===== config.mk =====
export PLATFORM = asap7
export DESIGN_NAME = kmeans_apb_slave
export DESIGN_NICKNAME = d
export VERILOG_FILES = /design/src/rtl/kmeans_apb_slave.sv
export SDC_FILE = /design/constraint.sdc
export NUM_CORES = 1
export LEC_CHECK = 0
export ABC_CLOCK_PERIOD_IN_PS = 1775
export BUFFER_PORTS_ARGS = -buffer_cell BUFx4_ASAP7_75t_R
export CORE_UTILIZATION = 45
export CORNER = BC
export DETAILED_ROUTE_END_ITERATION = 8
export GPL_TIMING_DRIVEN = 0
export PLACE_DENSITY = 0.78
export SETUP_SLACK_MARGIN = 10.0
export SLEW_MARGIN = 20
export SYNTH_ARGS = -nofsm -noshare
export SYNTH_HDL_FRONTEND = slang
export SYNTH_SLANG_ARGS = --single-unit

===== constraint.sdc =====
# times in ps, capacitances in fF
create_clock -name clk -period 1775 [get_ports clk]
set_input_delay 355 -clock clk [delete_from_list [all_inputs] [get_ports clk]]
set_output_delay 355 -clock clk [all_outputs]
set_load 0.5 [all_outputs]

===== src/rtl/kmeans_apb_slave.sv =====
// rtl/kmeans_apb_slave.sv - APB3 slave front-end for the Kmeans accelerator
module kmeans_apb_slave #(
  parameter  int ADDR_WIDTH  = 9,
  parameter  int DATA_WIDTH  = 91,
  parameter  int REG_AMOUNT  = 8,
  parameter  int RAM_DEPTH   = 256,
  parameter  int RAM_LATENCY = 1,
  parameter  int WAIT_STATES = 0,
  localparam int RAM_AW      = (RAM_DEPTH > 1) ? $clog2(RAM_DEPTH) : 1
) (
  input  logic                                  clk,
  input  logic                                  rst,
  input  logic                                  psel,
  input  logic                                  penable,
  input  logic                                  pwrite,
  input  logic [ADDR_WIDTH-1:0]                 paddr,
  input  logic [DATA_WIDTH-1:0]                 pwdata,
  output logic [DATA_WIDTH-1:0]                 prdata,
  output logic                                  pready,
  output logic                                  pslverr,
  output logic                                  interrupt,
  output logic                                  start,
  input  logic                                  core_done,
  output logic [(REG_AMOUNT-2)*DATA_WIDTH-1:0]  cfg_regs,
  output logic                                  ram_en,
  output logic                                  ram_we,
  output logic [RAM_AW-1:0]                     ram_addr,
  output logic [DATA_WIDTH-1:0]                 ram_wdata,
  input  logic [DATA_WIDTH-1:0]                 ram_rdata
);

  // One counter serves both the write/register wait states and the RAM read latency.
  localparam int CNT_MAX = (WAIT_STATES > RAM_LATENCY) ? WAIT_STATES : RAM_LATENCY;
  localparam int CNT_W   = $clog2(CNT_MAX + 1);
  localparam int RIDX_W  = $clog2(REG_AMOUNT);

  localparam logic [ADDR_WIDTH:0] LP_REG_END = (ADDR_WIDTH+1)'(REG_AMOUNT);
  localparam logic [ADDR_WIDTH:0] LP_RAM_END = (ADDR_WIDTH+1)'(REG_AMOUNT + RAM_DEPTH);

  typedef enum logic [1:0] {
    S_IDLE   = 2'd0,
    S_ACCESS = 2'd1,
    S_DONE   = 2'd2
  } state_t;

  state_t r_state;
  state_t w_state_nxt;

  // Transfer context captured in the SETUP cycle
  logic                  r_write;
  logic [DATA_WIDTH-1:0] r_wdata;
  logic [RIDX_W-1:0]     r_ridx;
  logic [RAM_AW-1:0]     r_ram_addr;
  logic                  r_is_ram;
  logic                  r_err;
  logic                  r_first;
  logic [CNT_W-1:0]      r_cnt;

  // Register file state
  logic                  r_irq_en;
  logic                  r_busy;
  logic                  r_done;
  logic                  r_overrun;
  logic                  r_start;
  logic                  r_irq;
  logic [DATA_WIDTH-1:0] r_cfg [2:REG_AMOUNT-1];

  logic                  w_setup;
  logic                  w_in_reg;
  logic                  w_in_ram;
  logic                  w_bad;
  logic                  w_commit;
  logic                  w_wr_reg;
  logic                  w_ctrl_wr;
  logic                  w_stat_wr;
  logic                  w_start_req;
  logic                  w_start_ok;
  logic [DATA_WIDTH-1:0] w_reg_rdata;

  assign w_setup  = psel & ~penable;
  assign w_in_reg = {1'b0, paddr} < LP_REG_END;
  assign w_in_ram = ~w_in_reg & ({1'b0, paddr} < LP_RAM_END);
  // Out-of-range addresses and RAM traffic while the core owns the RAM are refused.
  assign w_bad    = ~(w_in_reg | w_in_ram) | (w_in_ram & r_busy);

  assign w_wr_reg    = w_commit & r_write & ~r_is_ram & ~r_err;
  assign w_ctrl_wr   = w_wr_reg & (r_ridx == RIDX_W'(0));
  assign w_stat_wr   = w_wr_reg & (r_ridx == RIDX_W'(1));
  assign w_start_req = w_ctrl_wr & r_wdata[0];
  assign w_start_ok  = w_start_req & ~r_busy;

  assign start     = r_start;
  assign interrupt = r_irq;

  for (genvar g = 2; g < REG_AMOUNT; g++) begin : g_cfg
    assign cfg_regs[(g-2)*DATA_WIDTH +: DATA_WIDTH] = r_cfg[g];
  end

  // FSM state register
  always_ff @(posedge clk or posedge rst) begin
    if (rst) begin
      r_state <= S_IDLE;
    end else begin
      r_state <= w_state_nxt;
    end
  end

  // Capture transfer context at SETUP and run the wait/latency counter during ACCESS
  always_ff @(posedge clk or posedge rst) begin
    if (rst) begin
      r_write    <= 1'b0;
      r_wdata    <= '0;
      r_ridx     <= '0;
      r_ram_addr <= '0;
      r_is_ram   <= 1'b0;
      r_err      <= 1'b0;
      r_first    <= 1'b0;
      r_cnt      <= '0;
    end else if (r_state == S_IDLE && w_setup) begin
      r_write    <= pwrite;
      r_wdata    <= pwdata;
      r_ridx     <= RIDX_W'(paddr);
      r_ram_addr <= RAM_AW'(paddr - ADDR_WIDTH'(REG_AMOUNT));
      r_is_ram   <= w_in_ram;
      r_err      <= w_bad;
      r_first    <= 1'b1;
      if (w_bad) begin
        r_cnt <= '0;
      end else if (w_in_ram && !pwrite) begin
        r_cnt <= CNT_W'(RAM_LATENCY);
      end else begin
        r_cnt <= CNT_W'(WAIT_STATES);
      end
    end else if (r_state == S_ACCESS) begin
      r_first <= 1'b0;
      if (r_cnt != '0) begin
        r_cnt <= r_cnt - 1'b1;
      end
    end
  end

  // Next state and APB/RAM outputs; RAM address/data are only driven while ram_en is high
  always_comb begin
    w_state_nxt = r_state;
    w_commit    = 1'b0;
    pready      = 1'b0;
    pslverr     = 1'b0;
    prdata      = '0;
    ram_en      = 1'b0;
    ram_we      = 1'b0;
    ram_addr    = '0;
    ram_wdata   = '0;
    case (r_state)
      S_IDLE: begin
        if (w_setup) begin
          w_state_nxt = S_ACCESS;
        end
      end
      S_ACCESS: begin
        if (!psel) begin
          w_state_nxt = S_IDLE;
        end else begin
          if (r_first && r_is_ram && !r_write && !r_err) begin
            ram_en   = 1'b1;
            ram_addr = r_ram_addr;
          end
          if (r_cnt == '0) begin
            pready  = 1'b1;
            pslverr = r_err;
            if (!r_write && !r_err) begin
              prdata = r_is_ram ? ram_rdata : w_reg_rdata;
            end
            if (penable) begin
              w_commit    = 1'b1;
              w_state_nxt = S_DONE;
              if (r_is_ram && r_write && !r_err) begin
                ram_en    = 1'b1;
                ram_we    = 1'b1;
                ram_addr  = r_ram_addr;
                ram_wdata = r_wdata;
              end
            end
          end
        end
      end
      S_DONE: begin
        w_state_nxt = S_IDLE;
      end
      default: begin
        w_state_nxt = S_IDLE;
      end
    endcase
  end

  // Register read mux; unused bits read as zero
  always_comb begin
    w_reg_rdata = '0;
    if (r_ridx == RIDX_W'(0)) begin
      w_reg_rdata[1] = r_irq_en;
    end else if (r_ridx == RIDX_W'(1)) begin
      w_reg_rdata[0] = r_busy;
      w_reg_rdata[1] = r_done;
      w_reg_rdata[2] = r_overrun;
    end else begin
      for (int i = 2; i < REG_AMOUNT; i++) begin
        if (r_ridx == RIDX_W'(i)) begin
          w_reg_rdata = r_cfg[i];
        end
      end
    end
  end

  // CTRL/STATUS: start handshake, sticky flags (set beats W1C) and registered interrupt
  always_ff @(posedge clk or posedge rst) begin
    if (rst) begin
      r_irq_en  <= 1'b0;
      r_busy    <= 1'b0;
      r_done    <= 1'b0;
      r_overrun <= 1'b0;
      r_start   <= 1'b0;
      r_irq     <= 1'b0;
    end else begin
      r_start <= w_start_ok;
      if (w_ctrl_wr) begin
        r_irq_en <= r_wdata[1];
      end
      if (w_start_ok) begin
        r_busy <= 1'b1;
      end else if (core_done) begin
        r_busy <= 1'b0;
      end
      r_done    <= core_done | (r_done & ~(w_stat_wr & r_wdata[1]));
      r_overrun <= (w_start_req & r_busy) | (r_overrun & ~(w_stat_wr & r_wdata[2]));
      r_irq     <= r_irq_en & (r_done | r_overrun);
    end
  end

  // Plain RW configuration registers
  always_ff @(posedge clk or posedge rst) begin
    if (rst) begin
      for (int i = 2; i < REG_AMOUNT; i++) begin
        r_cfg[i] <= '0;
      end
    end else if (w_wr_reg) begin
      for (int i = 2; i < REG_AMOUNT; i++) begin
        if (r_ridx == RIDX_W'(i)) begin
          r_cfg[i] <= r_wdata;
        end
      end
    end
  end

endmodule

===== asap7_excerpts/config.mk =====
# From asap7/config.mk (excerpt)
# A value set with ?= is a default, which the design's own settings replace.
export DONT_USE_CELLS          = *x1p*_ASAP7* *xp*_ASAP7*
export DONT_USE_CELLS          += SDF* ICG*
export IO_PLACER_H             ?= M4
export IO_PLACER_V             ?= M5
export PLACE_DENSITY ?= 0.60
export MIN_ROUTING_LAYER       ?= M2
export MIN_CLK_ROUTING_LAYER   ?= M4
export MAX_ROUTING_LAYER       ?= M7

===== asap7_excerpts/tech.lef =====
# From asap7/lef/asap7_tech_1x_201209.lef (excerpt)
LAYER M2
  TYPE ROUTING ;
  DIRECTION HORIZONTAL ;
  WIDTH 0.018 ;
  PITCH 0.045 0.036 ;
END M2
LAYER M3
  TYPE ROUTING ;
  DIRECTION VERTICAL ;
  PITCH 0.036 ;
  WIDTH 0.018 ;
END M3
LAYER M4
  TYPE ROUTING ;
  DIRECTION HORIZONTAL ;
  PITCH 0.048 ;
  WIDTH 0.024 ;
END M4
LAYER M5
  TYPE ROUTING ;
  DIRECTION VERTICAL ;
  PITCH 0.048 ;
  WIDTH 0.024 ;
END M5
LAYER M6
  TYPE ROUTING ;
  DIRECTION HORIZONTAL ;
  PITCH 0.064 ;
  WIDTH 0.032 ;
END M6
LAYER M7
  TYPE ROUTING ;
  DIRECTION VERTICAL ;
  PITCH 0.064 ;
  WIDTH 0.032 ;
  TYPE ROUTING ;
  DIRECTION VERTICAL ;
END M7
# From asap7/lef/asap7sc7p5t_28_R_1x_220121a.lef (excerpt)
SITE asap7sc7p5t
  CLASS CORE ;
  SIZE 0.054 BY 0.270 ;
END asap7sc7p5t

===== asap7_excerpts/setRC.tcl =====
# From asap7/setRC.tcl (excerpt)
# Resistance in kohm and capacitance in fF, per um of wire. Final timing uses extracted values instead.
set_layer_rc -layer M2 -resistance 4.62311E-02 -capacitance 1.84542E-01
set_layer_rc -layer M3 -resistance 3.63251E-02 -capacitance 1.53955E-01
set_layer_rc -layer M4 -resistance 2.03083E-02 -capacitance 1.89434E-01
set_layer_rc -layer M5 -resistance 1.93005E-02 -capacitance 1.71593E-01
set_layer_rc -layer M6 -resistance 1.18619E-02 -capacitance 1.76146E-01
set_layer_rc -layer M7 -resistance 1.25311E-02 -capacitance 1.47030E-01
set_wire_rc -signal -resistance 3.23151E-02 -capacitance 1.73323E-01
set_wire_rc -clock -resistance 5.13971E-02 -capacitance 1.44549E-01

===== asap7_excerpts/cells.lib =====
/* Parts of the Liberty data used for synthesis and timing (excerpt, values as in the source).
   Cells: for some kinds of gate, the type with the most instances after synthesis (run 1). It also
   covers part of the worst setup path after layout (run 1). Delay tables are given for some arcs of
   that path, cut to the rows and columns near its slews and loads. All files have the units and
   conditions of the first. Everything else is left out. */
/* asap7/lib/NLDM/asap7sc7p5t_AO_RVT_FF_nldm_211120.lib.gz */
library (asap7sc7p5t_AO_RVT_FF_nldm_211120) {
  delay_model : table_lookup;
  capacitive_load_unit (1,ff);
  leakage_power_unit : "1pW";
  time_unit : "1ps";
  voltage_unit : "1V";
  nom_temperature : 0;
  nom_voltage : 0.77;
  operating_conditions (PVT_0P77V_0C) {
    process : 1;
    temperature : 0;
    voltage : 0.77;
  }
  cell (AOI21x1_ASAP7_75t_R) {
    area : 0.11664;
    leakage_power () {
      value : 80.7926;
    }
    pin (Y) {
      direction : output;
      function : "(!A1 * !B) + (!A2 * !B)";
    }
    pin (A1) {
      direction : input;
      capacitance : 1.23979;
      rise_capacitance : 1.22328;
      fall_capacitance : 1.23979;
    }
    pin (A2) {
      direction : input;
      capacitance : 1.08977;
      rise_capacitance : 1.08884;
      fall_capacitance : 1.08977;
    }
    pin (B) {
      direction : input;
      capacitance : 1.24162;
      rise_capacitance : 1.24162;
      fall_capacitance : 1.23913;
    }
  }
}
/* asap7/lib/NLDM/asap7sc7p5t_INVBUF_RVT_FF_nldm_220122.lib.gz */
library (asap7sc7p5t_INVBUF_RVT_FF_nldm_211120) {
  lu_table_template (delay_template_7x7_x1) {
    variable_1 : input_net_transition;
    variable_2 : total_output_net_capacitance;
  }
  cell (BUFx2_ASAP7_75t_R) {
    area : 0.0729;
    pin (Y) {
      direction : output;
      function : "A";
      timing () {
        related_pin : "A";
        timing_sense : positive_unate;
        timing_type : combinational;
        cell_fall (delay_template_7x7_x1) {
          index_1 ("10, 20, 40");
          index_2 ("23.04, 46.08");
          values ( \
            "41.4448, 68.2199", \
            "44.5322, 71.325", \
            "49.6531, 76.4239" \
          );
        }
      }
    }
    pin (A) {
      direction : input;
      capacitance : 0.577042;
      rise_capacitance : 0.577042;
      fall_capacitance : 0.576706;
    }
  }
  cell (INVx1_ASAP7_75t_R) {
    area : 0.04374;
    leakage_power () {
      value : 32.6162;
    }
    pin (Y) {
      direction : output;
      function : "!A";
    }
    pin (A) {
      direction : input;
      capacitance : 0.683716;
      rise_capacitance : 0.683678;
      fall_capacitance : 0.683716;
    }
  }
}
/* asap7/lib/NLDM/asap7sc7p5t_SIMPLE_RVT_FF_nldm_211120.lib.gz */
library (asap7sc7p5t_SIMPLE_RVT_FF_nldm_250407) {
  lu_table_template (delay_template_7x7) {
    variable_1 : input_net_transition;
    variable_2 : total_output_net_capacitance;
  }
  cell (AND2x2_ASAP7_75t_R) {
    area : 0.08748;
    cell_leakage_power : 91.3895;
    leakage_power () {
      value : 91.3895;
    }
    pin (Y) {
      direction : output;
      function : "(A * B)";
    }
    pin (A) {
      direction : input;
      capacitance : 0.565527;
      rise_capacitance : 0.565527;
      fall_capacitance : 0.554236;
    }
    pin (B) {
      direction : input;
      capacitance : 0.577011;
      rise_capacitance : 0.576139;
      fall_capacitance : 0.577011;
    }
  }
  cell (NAND2x1_ASAP7_75t_R) {
    area : 0.08748;
    pin (Y) {
      direction : output;
      function : "(!A) + (!B)";
      timing () {
        related_pin : "B";
        timing_sense : negative_unate;
        timing_type : combinational;
        cell_fall (delay_template_7x7) {
          index_1 ("5, 10");
          index_2 ("0.72, 1.44, 2.88, 5.76");
          values ( \
            "5.07962, 6.60964, 9.56679, 15.401", \
            "6.2146, 8.04685, 11.0664, 16.9149" \
          );
        }
      }
    }
    pin (A) {
      direction : input;
      capacitance : 1.07898;
      rise_capacitance : 1.07898;
      fall_capacitance : 1.04531;
    }
    pin (B) {
      direction : input;
      capacitance : 1.08055;
      rise_capacitance : 1.07894;
      fall_capacitance : 1.08055;
    }
  }
  cell (NOR2x1_ASAP7_75t_R) {
    area : 0.08748;
    pin (Y) {
      direction : output;
      function : "(!A * !B)";
      timing () {
        related_pin : "B";
        timing_sense : negative_unate;
        timing_type : combinational;
        cell_rise (delay_template_7x7) {
          index_1 ("20, 40, 80");
          index_2 ("0.72, 1.44");
          values ( \
            "9.11875, 11.9025", \
            "11.4874, 15.1058", \
            "14.5919, 19.3293" \
          );
        }
      }
    }
    pin (A) {
      direction : input;
      capacitance : 1.08944;
      rise_capacitance : 1.05275;
      fall_capacitance : 1.08944;
    }
    pin (B) {
      direction : input;
      capacitance : 1.10419;
      rise_capacitance : 1.10419;
      fall_capacitance : 1.10223;
    }
  }
  cell (OR3x1_ASAP7_75t_R) {
    area : 0.08748;
    pin (Y) {
      direction : output;
      function : "(A) + (B) + (C)";
      timing () {
        related_pin : "C";
        timing_sense : positive_unate;
        timing_type : combinational;
        cell_fall (delay_template_7x7) {
          index_1 ("10, 20");
          index_2 ("1.44, 2.88, 5.76, 11.52");
          values ( \
            "23.1986, 27.4568, 34.8433, 48.5186", \
            "24.8895, 29.1497, 36.5426, 50.231" \
          );
        }
      }
    }
    pin (A) {
      direction : input;
      capacitance : 0.653695;
      rise_capacitance : 0.653695;
      fall_capacitance : 0.652467;
    }
    pin (B) {
      direction : input;
      capacitance : 0.613187;
      rise_capacitance : 0.60146;
      fall_capacitance : 0.613187;
    }
    pin (C) {
      direction : input;
      capacitance : 0.646268;
      rise_capacitance : 0.633163;
      fall_capacitance : 0.646268;
    }
  }
}
/* asap7/lib/NLDM/asap7sc7p5t_SEQ_RVT_FF_nldm_220123.lib */
library (asap7sc7p5t_SEQ_RVT_FF_nldm_220123) {
  cell (DFFASRHQNx1_ASAP7_75t_R) {
    area : 0.37908;
    leakage_power () {
      value : 190.671;
    }
    pin (QN) {
      direction : output;
      function : "IQN";
    }
    pin (CLK) {
      direction : input;
      capacitance : 0.503152;
      rise_capacitance : 0.503152;
      fall_capacitance : 0.502958;
    }
    pin (D) {
      direction : input;
      capacitance : 0.623429;
      rise_capacitance : 0.623429;
      fall_capacitance : 0.620511;
    }
    pin (RESETN) {
      direction : input;
      capacitance : 0.802909;
      rise_capacitance : 0.802909;
      fall_capacitance : 0.800303;
    }
    pin (SETN) {
      direction : input;
      capacitance : 1.16446;
      rise_capacitance : 1.16211;
      fall_capacitance : 1.16446;
    }
    ff (IQN,IQNN) {
      clear : "!SETN";
      clocked_on : "CLK";
      next_state : "!D";
      preset : "!RESETN";
    }
  }
}

# Yosys cells after proc, flatten, opt, wreduce, memory -nomap -nowiden
# Index checks and enable logic that the tools add are counted.
# op_classes
add_sub_neg,2
muxes,62
n_reduce_logical,22
n_bitwise,29
n_eq_ne,11
n_lt_le_gt_ge,2
# op_table
cell,n
91-bit two-way mux,16
89-bit two-way mux,1
88-bit two-way mux,1
8-bit two-way mux,6
1-bit two-way mux,32
1-bit bitwise AND,16
3-bit equality test (second input constant),4
2-bit AND reduction,6
9-bit by 4-bit < comparator with 1-bit output (second input constant),1
9-bit < comparator (second input constant),1
1-bit logical AND,8
2-bit two-way mux,4
1-bit NOT,8
8-bit by 4-bit subtractor with 8-bit output (second input constant),1
3-bit by 2-bit equality test with 1-bit output (second input constant),2
3-bit != test (second input constant),2
1-bit OR,5
2-bit case mux with 2 select lines,1
2-bit nonzero test,2
3-bit by 1-bit equality test with 1-bit output (second input constant),1
1-bit zero test,3
3-bit zero test,1
3-bit two-way mux,1
3-bit AND reduction,1
4 further kinds,4
# word_totals
wordCells,149
input_bits,197
out_inout_bits,742
register_bits,661

# Logic depth before layout (Yosys ltp)
# Gate-level depths: netlist (run 1).
# logic_depth
depth_word,14
ltp_mapped,9
mapped_depth_nobuf,5

# Worst setup path before layout (run 1)
# OpenSTA, ideal clock, no wires.
# synth_path
kind,input to output
start,input port psel
end,output port ram_wdata[11]
path_buffers,3
setup_slack_ps,928.9
required_time_ps,1420.0
arrival_time_ps,491.1
cell_stages,7
cell_sequence,NAND2x1 -> OR3x1 -> BUFx3 -> OR3x1 -> BUFx2 -> BUFx3 -> NOR2x1
# synth_between
elab_chain_cells,2
# synth_lines
item,line,text
start: declaration,13,"input logic psel,"
91-bit two-way mux,160,if (!psel) begin
91-bit two-way mux,153,case (r_state)
end: declaration,28,"output logic [DATA_WIDTH-1:0] ram_wdata,"
# Every way passes these cells.

# Worst setup path in the final report (run 1)
# layout_path
start,input port psel
end,output port ram_wdata[40]
# The elaborated chain is that of the path after synthesis.

# Use of the excerpt's cells after synthesis (run 1)
# synth_cells_by_type
cell,n,total_area_um2
DFFASRHQNx1,658,249.435
AND2x2,571,49.951
INVx1,564,24.669
AOI21x1,550,64.152
BUFx2,222,16.184
NAND2x1,172,15.047
NOR2x1,166,14.522
OR3x1,24,2.100
other types (25),748,83.791
total,3675,519.850

# Worst setup path after layout (run 1), arc by arc
# With extracted wires. A load is pins plus wire; the timer also models wire resistance, so a delay can differ from the table's value at that load.
# layout_launch
kind,input to output
port_arrival_ps,355.0
# layout_path_arcs
cell,pins,edge_in_out,wire_delay_in_ps,input_transition_ps,load_fF,cell_delay_ps
BUFx4,A to Y,rise to rise,0.2,0.6,2.68,16.3
NAND2x1,B to Y,rise to fall,0.4,9.6,2.87,10.8
OR3x1,C to Y,fall to fall,0.2,19.8,3.02,29.2
BUFx3,A to Y,fall to fall,0.5,20.8,9.34,24.0
OR3x1,B to Y,fall to fall,0.6,20.0,1.37,24.7
BUFx2,A to Y,fall to fall,0.1,12.1,24.63,40.7
BUFx3,A to Y,fall to fall,9.3,74.7,14.59,37.5
NOR2x1,B to Y,fall to rise,4.8,34.3,0.70,10.7
BUFx4,A to Y,rise to rise,0.1,13.6,0.65,18.5
# layout_path_end
arrival_time_ps,583.6
required_time_ps,1420.0
setup_slack_ps,836.4

==> metrics.md, run 1 <==
| Metric | Value |
|---|---|
| Die Width | `about 36 um` |
| Commonest cells after routing, fill and taps aside | `BUFx4 (938), DFFASRHQNx1 (658), TIEHIx1 (658)` |
| Average size of a mapped cell | `about 0.14 sq um` |
| Filler cell count | `5882` |
| Setup crit start kind | `input pin` |
| DRC | `0` |
| GPL Wtd Cong | `about 0.64` |
| Most used flip-flop cell after synthesis | `DFFASRHQNx1` |
| WL final | `roughly 23 mm` |
| Final #Nets | `~5500` |
| Port bufs | `approximately 940` |
| CP max FO | `10` |
| Internal power | `967 uW` |
| First-pass GRT wire length | `roughly 30 mm` |
| Inserted Diodes | `0` |
| Data required, critical path | `1420 ps` |
| Pre-Repair DR Iteration Count | `4` |
| Hold Path Class | `register to register` |
| Final setup margin | `between 800 and 900 ps` |
| Leakage | `486 nW` |
| Die Y | `approximately 36 um` |
| Final setup viols | `0` |
| Ys async rst share | `100%` |
| Cts hold-fix bufs | `0` |
| Place WS | `841 ps` |
| Ys Warns | `1` |
| CP top delay family | `buffers and inverters` |
| # rows | `125` |
| CTS sink cnt | `658` |
| F_max | `about 1100 MHz` |
| Commonest non-fill, non-tap cell in the layout | `BUFx4` |
| Largest net degree at the start of global routing | `49` |
| Area grow syn2layout | `29.5%` |
| Synth unique cells | `33` |
| Total setup buffers inserted after CTS | `0` |
| Yosys top cell by area | `DFFASRHQNx1` |
| Clock share of power | `around 29%` |
| Skew final | `approximately 9.9 ps` |
| CTS root buf | `BUFx8` |
| Sequential share of power | `between 30% and 40%` |
| WP buf/inv | `5` |
| Crit path time final | `around 940 ps` |
| Setup CP Type | `input pin to primary output` |
| Routed Antenna Nets | `0` |
| Seq/Total Area, Yosys | `approximately 48%` |
| Via count | `between 40000 and 50000` |
| Final worst-path cycle share | `between 50% and 60%` |
| Max Slew Vio Count | `0` |
| Post-DP HPWL | `between 15 and 20 mm` |
| Cts bufs inserted | `36` |
| Clk buf depth | `3` |
| Share of cells above drive strength 1 | `between 40% and 50%` |
| Worst-path cell chain | `BUFx4 -> NAND2x1 -> OR3x1 -> BUFx3 -> OR3x1 -> BUFx2 -> BUFx3 -> NOR2x1 -> BUFx4` |
| DR vias/cell | `slightly above 8` |
| Worst path max stage delay | `just over 40 ps` |
| Maxcap violations | `0` |
| Gr ovfl total | `0` |
| Overall power | `1.49 mW` |
| Wire per inst | `approximately 4.0 um` |
| Synthesized area | `~520 sq um` |
| Die ar. | `between 1000 and 1500 sq um` |
| Worst EP arrival | `584 ps` |
| Peak supply drop | `0.000958 V` |
| PD cells | `2210 nW/um^2` |
| Slew HR | `approximately 64%` |
| Dpl cells | `5599` |
| I/O pin cnt | `939` |
| Top cells by area, synth | `DFFASRHQNx1 (48%), AOI21x1 (12%), AND2x2 (9.6%)` |
| Post-CTS sizing | `0` |
| Outcome | `finished, final reports clean` |
| First DRT Iteration DRCs | `between 1000 and 1500` |
| Switch Pwr | `~520 uW` |
| Skew-Pair Late Insertion Delay | `about 80 ps` |
| CP max-delay cell | `BUFx2` |
| Final hold violations | `0` |
| Vias in the first global route | `between 30000 and 40000` |
| Initial core utilization | `between 40% and 50%` |
| Final Non-Filler Cells | `5661` |
| H-tree lvl count | `2` |
| Slew @ Worst Pin | `roughly 110 ps` |
| #FFs+latches synth | `roughly 660` |
| Post-Syn Instances | `3675` |
| RSZ-0062 raised after global routing | `false` |
| Core area | `around 1100 sq um` |
| Combinational power share | `32.5%` |
| Clk pin slew, worst setup/hold paths | `between 10 and 15 ps` |
| CTS tree | `done` |
| Total Routing Usage GR | `about 20%` |
| Post-synth top area share | `48.0%` |
| Crit. End Element | `primary output` |
| Sw Ratio | `a little over a third` |
==> cells by family (layout without fill, tap and decap cells) <==
kind of cell | count (synthesis) | in the layout | share of synthesized area (%)
compound gates | 1074 | 1074 | 24.2
xor+xnor | 2 | 2 | 0.0617
buf+inv | 925 | 1941 | 10.4
flops | 658 | 658 | 48.0
other cells | 1 | 658 | 0.00841
simple gates | 1015 | 1015 | 17.4
==> metal layers <==
layer | routed length, um | vias up | share of wire (%) | track usage (%)
M7 | 4 | - | 0.018 | 0
M6 | 70 | 4 | 0.31 | 0.410
M5 | 1370 | 33 | 6.0 | 6.86
M4 | 4690 | 945 | 21 | 12.4
M3 | 10300 | 5725 | 45 | 39.0
M2 | 6280 | 25100 | 28 | 42.1
M1 | - | 14400 | - | -
==> layout make-up <==
class                      count  area, sq um  area share [%]
clock buffer                  52         13.8            2.05
buffer                       359         29.3            4.35
tie                          658         28.8            4.27
timing repair buffer         954          101            15.0
sequential                   658          249            37.0
clock inverter                10        0.977           0.145
tap                          313         9.13            1.36
inverter                     566         24.8            3.69
multi-input combinational   2091          216            32.1
==> worst reg2reg max path: stages, from the launching register on <==
cell and delay [ps]:
DFFASRHQNx1 56, BUFx6f 24, OR3x1 23, BUFx6f 20, INVx4 19, BUFx6f 29, AND2x2 24, BUFx3 25
BUFx3 37, AOI21x1 16
==> power groups by stage <==
stage	Sequential, mW	Combinational [mW]	Clock, mW
floorplan	0.628	0.312	0
global route	0.572	0.491	0.441
finish	0.571	0.483	0.431
global placement	0.650	0.464	0
detailed placement	0.584	0.472	0
CTS	0.572	0.473	0.426
==> final timing paths <==
kind,from,to,slack [ps],cells after the start
max,psel,ram_wdata[40],836,9
min in group asynchronous,rst,r_wdata[64]$_DFFE_PP0P_,287,2
min,r_ram_addr[6]$_DFFE_PP0P_,r_ram_addr[6]$_DFFE_PP0P_,41,1
max in group asynchronous,rst,cfg_regs[471]$_DFFE_PP0P_,1247,8
max reg2reg,r_ram_addr[2]$_DFFE_PP0P_,cfg_regs[504]$_DFFE_PP0P_,1492,9
min reg2reg,r_ram_addr[6]$_DFFE_PP0P_,r_ram_addr[6]$_DFFE_PP0P_,41,1
==> Yosys cell counts (all sizes together), types with 9 or more instances <==
library cell	n
BUF	359
NAND2	173
NOR2	167
OR5	28
OA211	121
AO32	31
AO21	43
OR3	24
INV	566
DFFASRHQN	658
AO221	11
OAI21	30
AND2	571
AND3	9
OA222	32
OA22	27
OA21	185
OAI22	44
OR4	27
AOI21	550
==> through the flow <==
step                instance area (sq um)  hold WS [ps]  util [%]  setup TNS [ps]
finish                                673          41.0      58.8               0
global route                          673          41.9      58.8               0
CTS                                   673          40.9      58.8               0
detailed placement                    659          39.9      57.5               0
global placement                      653          39.7      57.1         -138277
floorplan                             549          38.3         -               0
==> flip-flops by register name (all words and copies together) (netlist names) <==
name	flops
cfg_regs	546
interrupt	1
r_busy	1
r_cnt	1
r_done	1
r_err	1
r_first	1
r_irq_en	1
r_is_ram	1
r_overrun	1
r_ram_addr	6
r_ridx	2
r_state	2
r_wdata	91
r_write	1
start	1
Power figures use the tool's default switching activity.
==> inputs of run 2 (changes only) <==
ABC_AREA = 1   (was default)
ABC_CLOCK_PERIOD_IN_PS = 800   (was 1775)
PLACE_DENSITY = 0.8   (was 0.78)
clock period = 800 ps   (was 1775 ps; I/O delays follow)
==> metrics.md, run 2 <==
| Metric | Value |
|---|---|
| Ys async rst share | `100% (unchanged)` |
| Synthesized area | `527 sq um (+1.3%)` |
| DR vias/cell | `7.98 (-2.1%)` |
| Setup crit start kind | `input pin` |
| CP max FO | `10 (unchanged)` |
| #FFs+latches synth | `658 (unchanged)` |
| Crit path time final | `roughly 540 ps` |
| Die Y | `36.2 um (+0.63%)` |
| WL final | `21.5 mm (-5.2%)` |
| Setup CP Type | `input pin to primary output` |
| Vias in the first global route | `38300 (-1.2%)` |
| Overall power | `3.94 mW (+170%)` |
| I/O pin cnt | `939 (unchanged)` |
| Routed Antenna Nets | `0 (unchanged)` |
| First-pass GRT wire length | `28.7 mm (-4.5%)` |
| Largest net degree at the start of global routing | `136 (+180%)` |
| Top cells by area, synth | `DFFASRHQNx1 (47%), OAI21x1 (14%), NAND2x1 (9.3%)` |
| Dpl cells | `5607 (+0.14%)` |
| Largest register FFs | `546 (unchanged)` |
| Main combinational cell family by area after synthesis | `compound AO/OA/AOI/OAI gates` |
| Cts hold-fix bufs | `0 (unchanged)` |
| Wire per inst | `3.79 um (-5.5%)` |
| Pre-Repair DR Iteration Count | `4 (unchanged)` |
| Final #Nets | `5530 (+0.16%)` |
| Crit. End Element | `primary output` |
| Most used flip-flop cell after synthesis | `DFFASRHQNx1` |
| Slew @ Worst Pin | `307 ps (+193 ps)` |
| H-tree lvl count | `2 (unchanged)` |
| GPL Wtd Cong | `0.658 (+2.0%)` |
| Launch point of the worst reg-to-reg path | `r_ridx[0]$_DFFE_PP0P_` |
| Post-synth top area share | `47.3% (-0.63 points)` |
| Port bufs | `937 (-0.11%)` |
| Hold Path Class | `register to register` |
| R2R Path End | `cfg_regs[403]$_DFFE_PP0P_` |
| Post-DP HPWL | `16.2 mm (-4.3%)` |
| Leakage | `460 nW (-5.3%)` |
| Synth unique cells | `28 (-15%)` |
| Xor/xnor share of the synthesized area | `0.0913% (+0.030 points)` |
| First DRT Iteration DRCs | `1084 (-25%)` |
| Cts bufs inserted | `36 (unchanged)` |
| Final hold violations | `0 (unchanged)` |
| RSZ-0062 raised after global routing | `false` |
| Data required, critical path | `640 ps (-780 ps)` |
| Most used cell, CP | `BUFx3` |
| Peak supply drop | `0.00263 V (+170%)` |
| Inserted Diodes | `0 (unchanged)` |
| Multi-input logic area | `225 sq um (+3.8%)` |
| Total Routing Usage GR | `19.0% (-1.3 points)` |
| Worst-case hold slack | `38.0 ps (-3.02 ps)` |
| Post-CTS sizing | `0 (unchanged)` |
| Final worst-path cycle share | `about 67%` |
| Clk buf depth | `3 (unchanged)` |
| Synthesized-area fraction occupied by adder cells | `0% (unchanged)` |
| CTS root buf | `BUFx8` |
| CTS sink cnt | `658 (unchanged)` |
| Worst EP arrival | `376 ps (-208 ps)` |
| Via count | `45300 (-1.8%)` |
| Max Slew Vio Count | `0 (unchanged)` |
| Average size of a mapped cell | `0.143 sq um (+0.87%)` |
| Outcome | `finished, final reports clean` |
| CTS tree | `done` |
| Count leader, synth | `INVx1` |
| Worst path max stage delay | `35 ps (-6 ps)` |
| Commonest non-fill, non-tap cell in the layout | `BUFx4` |
| Place WS | `268 ps (-572 ps)` |
| FF-to-FF path depth | `7 (-2)` |
| Final setup margin | `264 ps (-572 ps)` |
| Slew HR | `3.92% (-60 points)` |
| Final Non-Filler Cells | `5676 (+0.26%)` |
| Ys Warns | `1 (unchanged)` |
| Hold Startpoint | `cfg_regs[405]$_DFFE_PP0P_` |
| Skew final | `8.82 ps (-1.08 ps)` |
| Maxcap violations | `0 (unchanged)` |
| Post-synthesis compound-gate area fraction | `25.8% (+1.7 points)` |
| Synth top cells by count | `INVx1 (662), DFFASRHQNx1 (658), OAI21x1 (652)` |
| Initial core utilization | `45.3% (-0.12 points)` |
| Worst-path cell chain | `BUFx4 -> NAND3x1 -> OR4x1 -> BUFx3 -> BUFx3 -> BUFx3 -> NOR2x1 -> BUFx4` |
| FF-to-FF setup slack | `531 ps (-961 ps)` |
| Yosys top cell by area | `DFFASRHQNx1` |
| # rows | `126 (+0.80%)` |
| Final setup viols | `0 (unchanged)` |
| Gr ovfl total | `0 (unchanged)` |
| Skew-Pair Late Insertion Delay | `78 ps (about the same)` |
| Post-Syn Instances | `3692 (+0.46%)` |
| CP max-delay cell | `BUFx3` |
| Die ar. | `1310 sq um (+1.3%)` |
| Worst path depth | `8 (-1)` |
| Share of cells above drive strength 1 | `24.1% (-19 points)` |
| Area grow syn2layout | `28.9%` |
| WP buf/inv | `5 (unchanged)` |
| DRC | `0 (unchanged)` |
| F_max | `around 1900 MHz` |
| CP top delay family | `buffers and inverters` |
| Core area | `1160 sq um (+1.6%)` |
| Simple-gate share of the synthesized area | `16.7% (-0.69 points)` |
| Hold path depth | `1 (unchanged)` |
| Filler cell count | `6039 (+2.7%)` |
| Seq/Total Area, Yosys | `47.3% (-0.63 points)` |
| Area occupied by registers | `249 sq um (unchanged)` |
| Die Width | `36.2 um (+0.63%)` |
| Total setup buffers inserted after CTS | `0 (unchanged)` |
| Commonest cells after routing, fill and taps aside | `BUFx4 (939), INVx1 (661), DFFASRHQNx1 (658), TIEHIx1 (658), OAI21x1 (652)` |
| Clk pin slew, worst setup/hold paths | `14 ps (about the same)` |
| PD cells | `5810 nW/um^2 (+160%)` |
| Min-Delay Endpoint | `cfg_regs[405]$_DFFE_PP0P_` |
run 2: logic make-up (layout without fill, tap and decap cells):
| logic type | Yosys count | in the layout |
|---|---|---|
| AND/OR/NAND/NOR | 986 | 986 |
| flip-flops | 658 | 658 |
| other | 1 | 658 |
| buffers and inverters | 918 | 1929 |
| XOR/XNOR | 3 | 3 |
| AO/OA/AOI/OAI | 1126 | 1126 |
run 2: worst max path at each step:
| stage | from | to | slack, ps |
|---|---|---|---|
| after detailed placement | psel | prdata[88] | 268 |
| after global routing | r_ridx[0]$_DFFE_PP0P_ | prdata[76] | 256 |
| after CTS | r_ridx[0]$_DFFE_PP0P_ | prdata[76] | 265 |
| after global placement | rst | cfg_regs[101]$_DFFE_PP0P_ | -18 |
| after floorplan | rst | cfg_regs[0]$_DFFE_PP0P_ | 221 |
| final | psel | ram_wdata[63] | 264 |
run 2: layout make-up:
type	count	share of cell area [%]
Buffer	249	3.45
Tie cell	658	4.24
Multi-Input combinational cell	2115	33.1
Clock inverter	17	0.303
Inverter	669	4.35
Tap cell	316	1.36
Timing Repair Buffer	946	14.6
Clock buffer	48	1.92
Sequential cell	658	36.7
run 2: per-layer routing:
metal,vias up,track usage [%],wire length (um)
M1,14300,-,-
M4,815,11.0,4190
M3,5197,37.7,10000
M7,-,0,15
M2,25000,39.5,6100
M6,4,0.232,37
M5,31,5.68,1120
run 2: per-stage QoR:
stage / setup TNS (ps) / utilization, % / area, sq um
finish: 0 / 58.4 / 679
global route: 0 / 58.4 / 679
CTS: 0 / 58.3 / 678
detailed placement: 0 / 57.0 / 662
global placement: -1443 / 56.8 / 660
floorplan: 0 / - / 556
run 2: where the power goes:
group | switching (mW) | internal (mW) | leakage (nW)
Sequential | 0.233 | 1.44 | 83.5
Combinational | 0.737 | 0.586 | 362
Clock | 0.477 | 0.472 | 14.2
==> inputs of run 3 (changes only) <==
ABC_CLOCK_PERIOD_IN_PS = 440   (was 800)
clock period = 440 ps   (was 800 ps; I/O delays follow)
==> metrics.md, run 3 (synthesis gave the netlist of run 2 again) <==
| Metric | Value |
|---|---|
| Die Width | `36.2 um (unchanged)` |
| FF-to-FF setup slack | `173 ps (-358 ps)` |
| Cts hold-fix bufs | `0 (unchanged)` |
| First-pass GRT wire length | `28.8 mm (+0.32%)` |
| Wire per inst | `3.80 um (+0.24%)` |
| Setup crit start kind | `register` |
| F_max | `around 2300 MHz` |
| CTS root buf | `BUFx8` |
| Vias in the first global route | `38400 (+0.13%)` |
| Worst EP arrival | `340 ps (-36 ps)` |
| Final hold violations | `0 (unchanged)` |
| Gr ovfl total | `0 (unchanged)` |
| Commonest cells after routing, fill and taps aside | `BUFx4 (939), INVx1 (661), DFFASRHQNx1 (658), TIEHIx1 (658), OAI21x1 (652)` |
| Routed Antenna Nets | `0 (unchanged)` |
| CTS tree | `done` |
| Share of cells above drive strength 1 | `24.2% (+0.061 points)` |
| Crit. End Element | `primary output` |
| Inserted Diodes | `0 (unchanged)` |
| Post-DP HPWL | `16.2 mm (+0.23%)` |
| Maxcap violations | `0 (unchanged)` |
| Wire length on M2 | `6.10 mm (about the same)` |
| DR vias/cell | `7.94 (-0.58%)` |
| Port bufs | `937 (unchanged)` |
| WL final | `21.6 mm (+0.29%)` |
| DRC | `0 (unchanged)` |
| Area occupied by registers | `249 sq um (unchanged)` |
| Max Slew Vio Count | `125 (+125)` |
| Area grow syn2layout | `29.1%` |
| Via count | `45100 (-0.52%)` |
| Skew final | `9.01 ps (+0.196 ps)` |
| Peak supply drop | `0.00453 V (+72%)` |
| H-tree lvl count | `2 (unchanged)` |
| Final #Nets | `5534 (+0.072%)` |
| Commonest non-fill, non-tap cell in the layout | `BUFx4` |
| Leakage | `462 nW (+0.42%)` |
| CP max FO | `10 (unchanged)` |
| Clk buf depth | `3 (unchanged)` |
| Top sig layer | `M6` |
| M3 routed wirelength | `10.1 mm (+1.1%)` |
| Failing checks | `slew limit` |
| Pre-Repair DR Iteration Count | `6 (+2)` |
| Outcome | `finished, violations left` |
| Setup CP Type | `register to primary output` |
| I/O pin cnt | `939 (unchanged)` |
| Crit path time final | `428 ps` |
| Data required, critical path | `352 ps (-288 ps)` |
| Total Routing Usage GR | `19.1% (+0.093 points)` |
| Dpl cells | `5607 (unchanged)` |
| Clk pin slew, worst setup/hold paths | `15 ps (about the same)` |
| # rows | `126 (unchanged)` |
| RSZ-0062 raised after global routing | `true` |
| Slew @ Worst Pin | `403 ps (+95.4 ps)` |
| Layout Utilization | `58.5% (+0.11 points)` |
| Filler cell count | `6040 (+0.017%)` |
| Cts bufs inserted | `37 (+2.8%)` |
| Die Y | `36.2 um (unchanged)` |
| First DRT Iteration DRCs | `1130 (+4.2%)` |
| Largest register FFs | `546 (unchanged)` |
| Largest net degree at the start of global routing | `133 (-2.2%)` |
| Final worst-path cycle share | `97.3%` |
| Final setup viols | `0 (unchanged)` |
| GPL Wtd Cong | `0.643 (-2.1%)` |
| Final Non-Filler Cells | `5679 (+0.053%)` |
| Slew HR | `-25.9% (-30 points)` |
| CTS sink cnt | `658 (unchanged)` |
| Core area | `1160 sq um (unchanged)` |
| Skew-Pair Late Insertion Delay | `78 ps (about the same)` |
| Hold Path Class | `input pin to asynchronous set/reset pin` |
| PD cells | `10700 nW/um^2 (+84%)` |
| Die ar. | `1310 sq um (unchanged)` |
| Multi-input logic area | `225 sq um (about the same)` |
| Initial core utilization | `45.3% (unchanged)` |
| DR WL M4 | `4.22 mm (+0.72%)` |
run 3: final cells by class:
class,count,share of cell area [%]
flip-flops and latches,658,36.7
clock inverters,13,0.262
clock buffers,52,2.08
tie cells,658,4.23
plain buffers,249,3.50
multi-input cells,2115,33.0
well taps,316,1.35
inverters,669,4.35
repair buffers,949,14.5
run 3: where the power goes:
group | internal (mW) | switching, mW
clock | 0.926 | 0.873
combinational | 1.07 | 1.35
sequential | 2.61 | 0.419
run 3: repair_timing:
item / CTS / global route
resized for setup: 7 / 17
pin swaps: 1 / 0
setup buffers: 4 / 1
setup endpoints to repair: 81 / 51
run 3: worst paths after layout:
check,start,to,cells after the start
max in group asynchronous,rst,cfg_regs[283]$_DFFE_PP0P_,5
setup / recovery,r_ridx[0]$_DFFE_PP0P_,prdata[77],8
hold reg to reg,cfg_regs[12]$_DFFE_PP0P_,cfg_regs[12]$_DFFE_PP0P_,1
min in group clk,paddr[3],r_ram_addr[3]$_DFFE_PP0P_,2
hold / removal,rst,cfg_regs[141]$_DFFE_PP0P_,2
setup reg to reg,r_ridx[0]$_DFFE_PP0P_,cfg_regs[204]$_DFFE_PP0P_,8
run 3: per-layer routing:
metal,vias up,track usage [%]
M7,-,0
M6,0,0
M5,18,5.49
M4,799,10.6
M3,5066,38.0
M2,24900,40.3
M1,14300,-
run 3: worst max-delay path: stages (launching register included):
cell,delay (ps)
DFFASRHQNx1,55
NOR2x1,27
NAND2x1,30
BUFx3,34
BUFx3,35
NOR2x1,14
AOI221x1,25
AOI21x1,10
BUFx4,20
run 3: metrics by stage:
stage               total power, mW  instance area (sq um)  hold WS (ps)  worst slack, ps  TNS [ps]
detailed placement             5.45                    663          38.0             57.4         0
global route                   7.38                    680          13.0             5.34         0
finish                         7.25                    680          18.0             11.9         0
global placement               5.49                    660          37.7             -185    -65091
floorplan                      4.41                    556          36.9             37.3         0
CTS                            7.18                    679          18.7             12.6         0
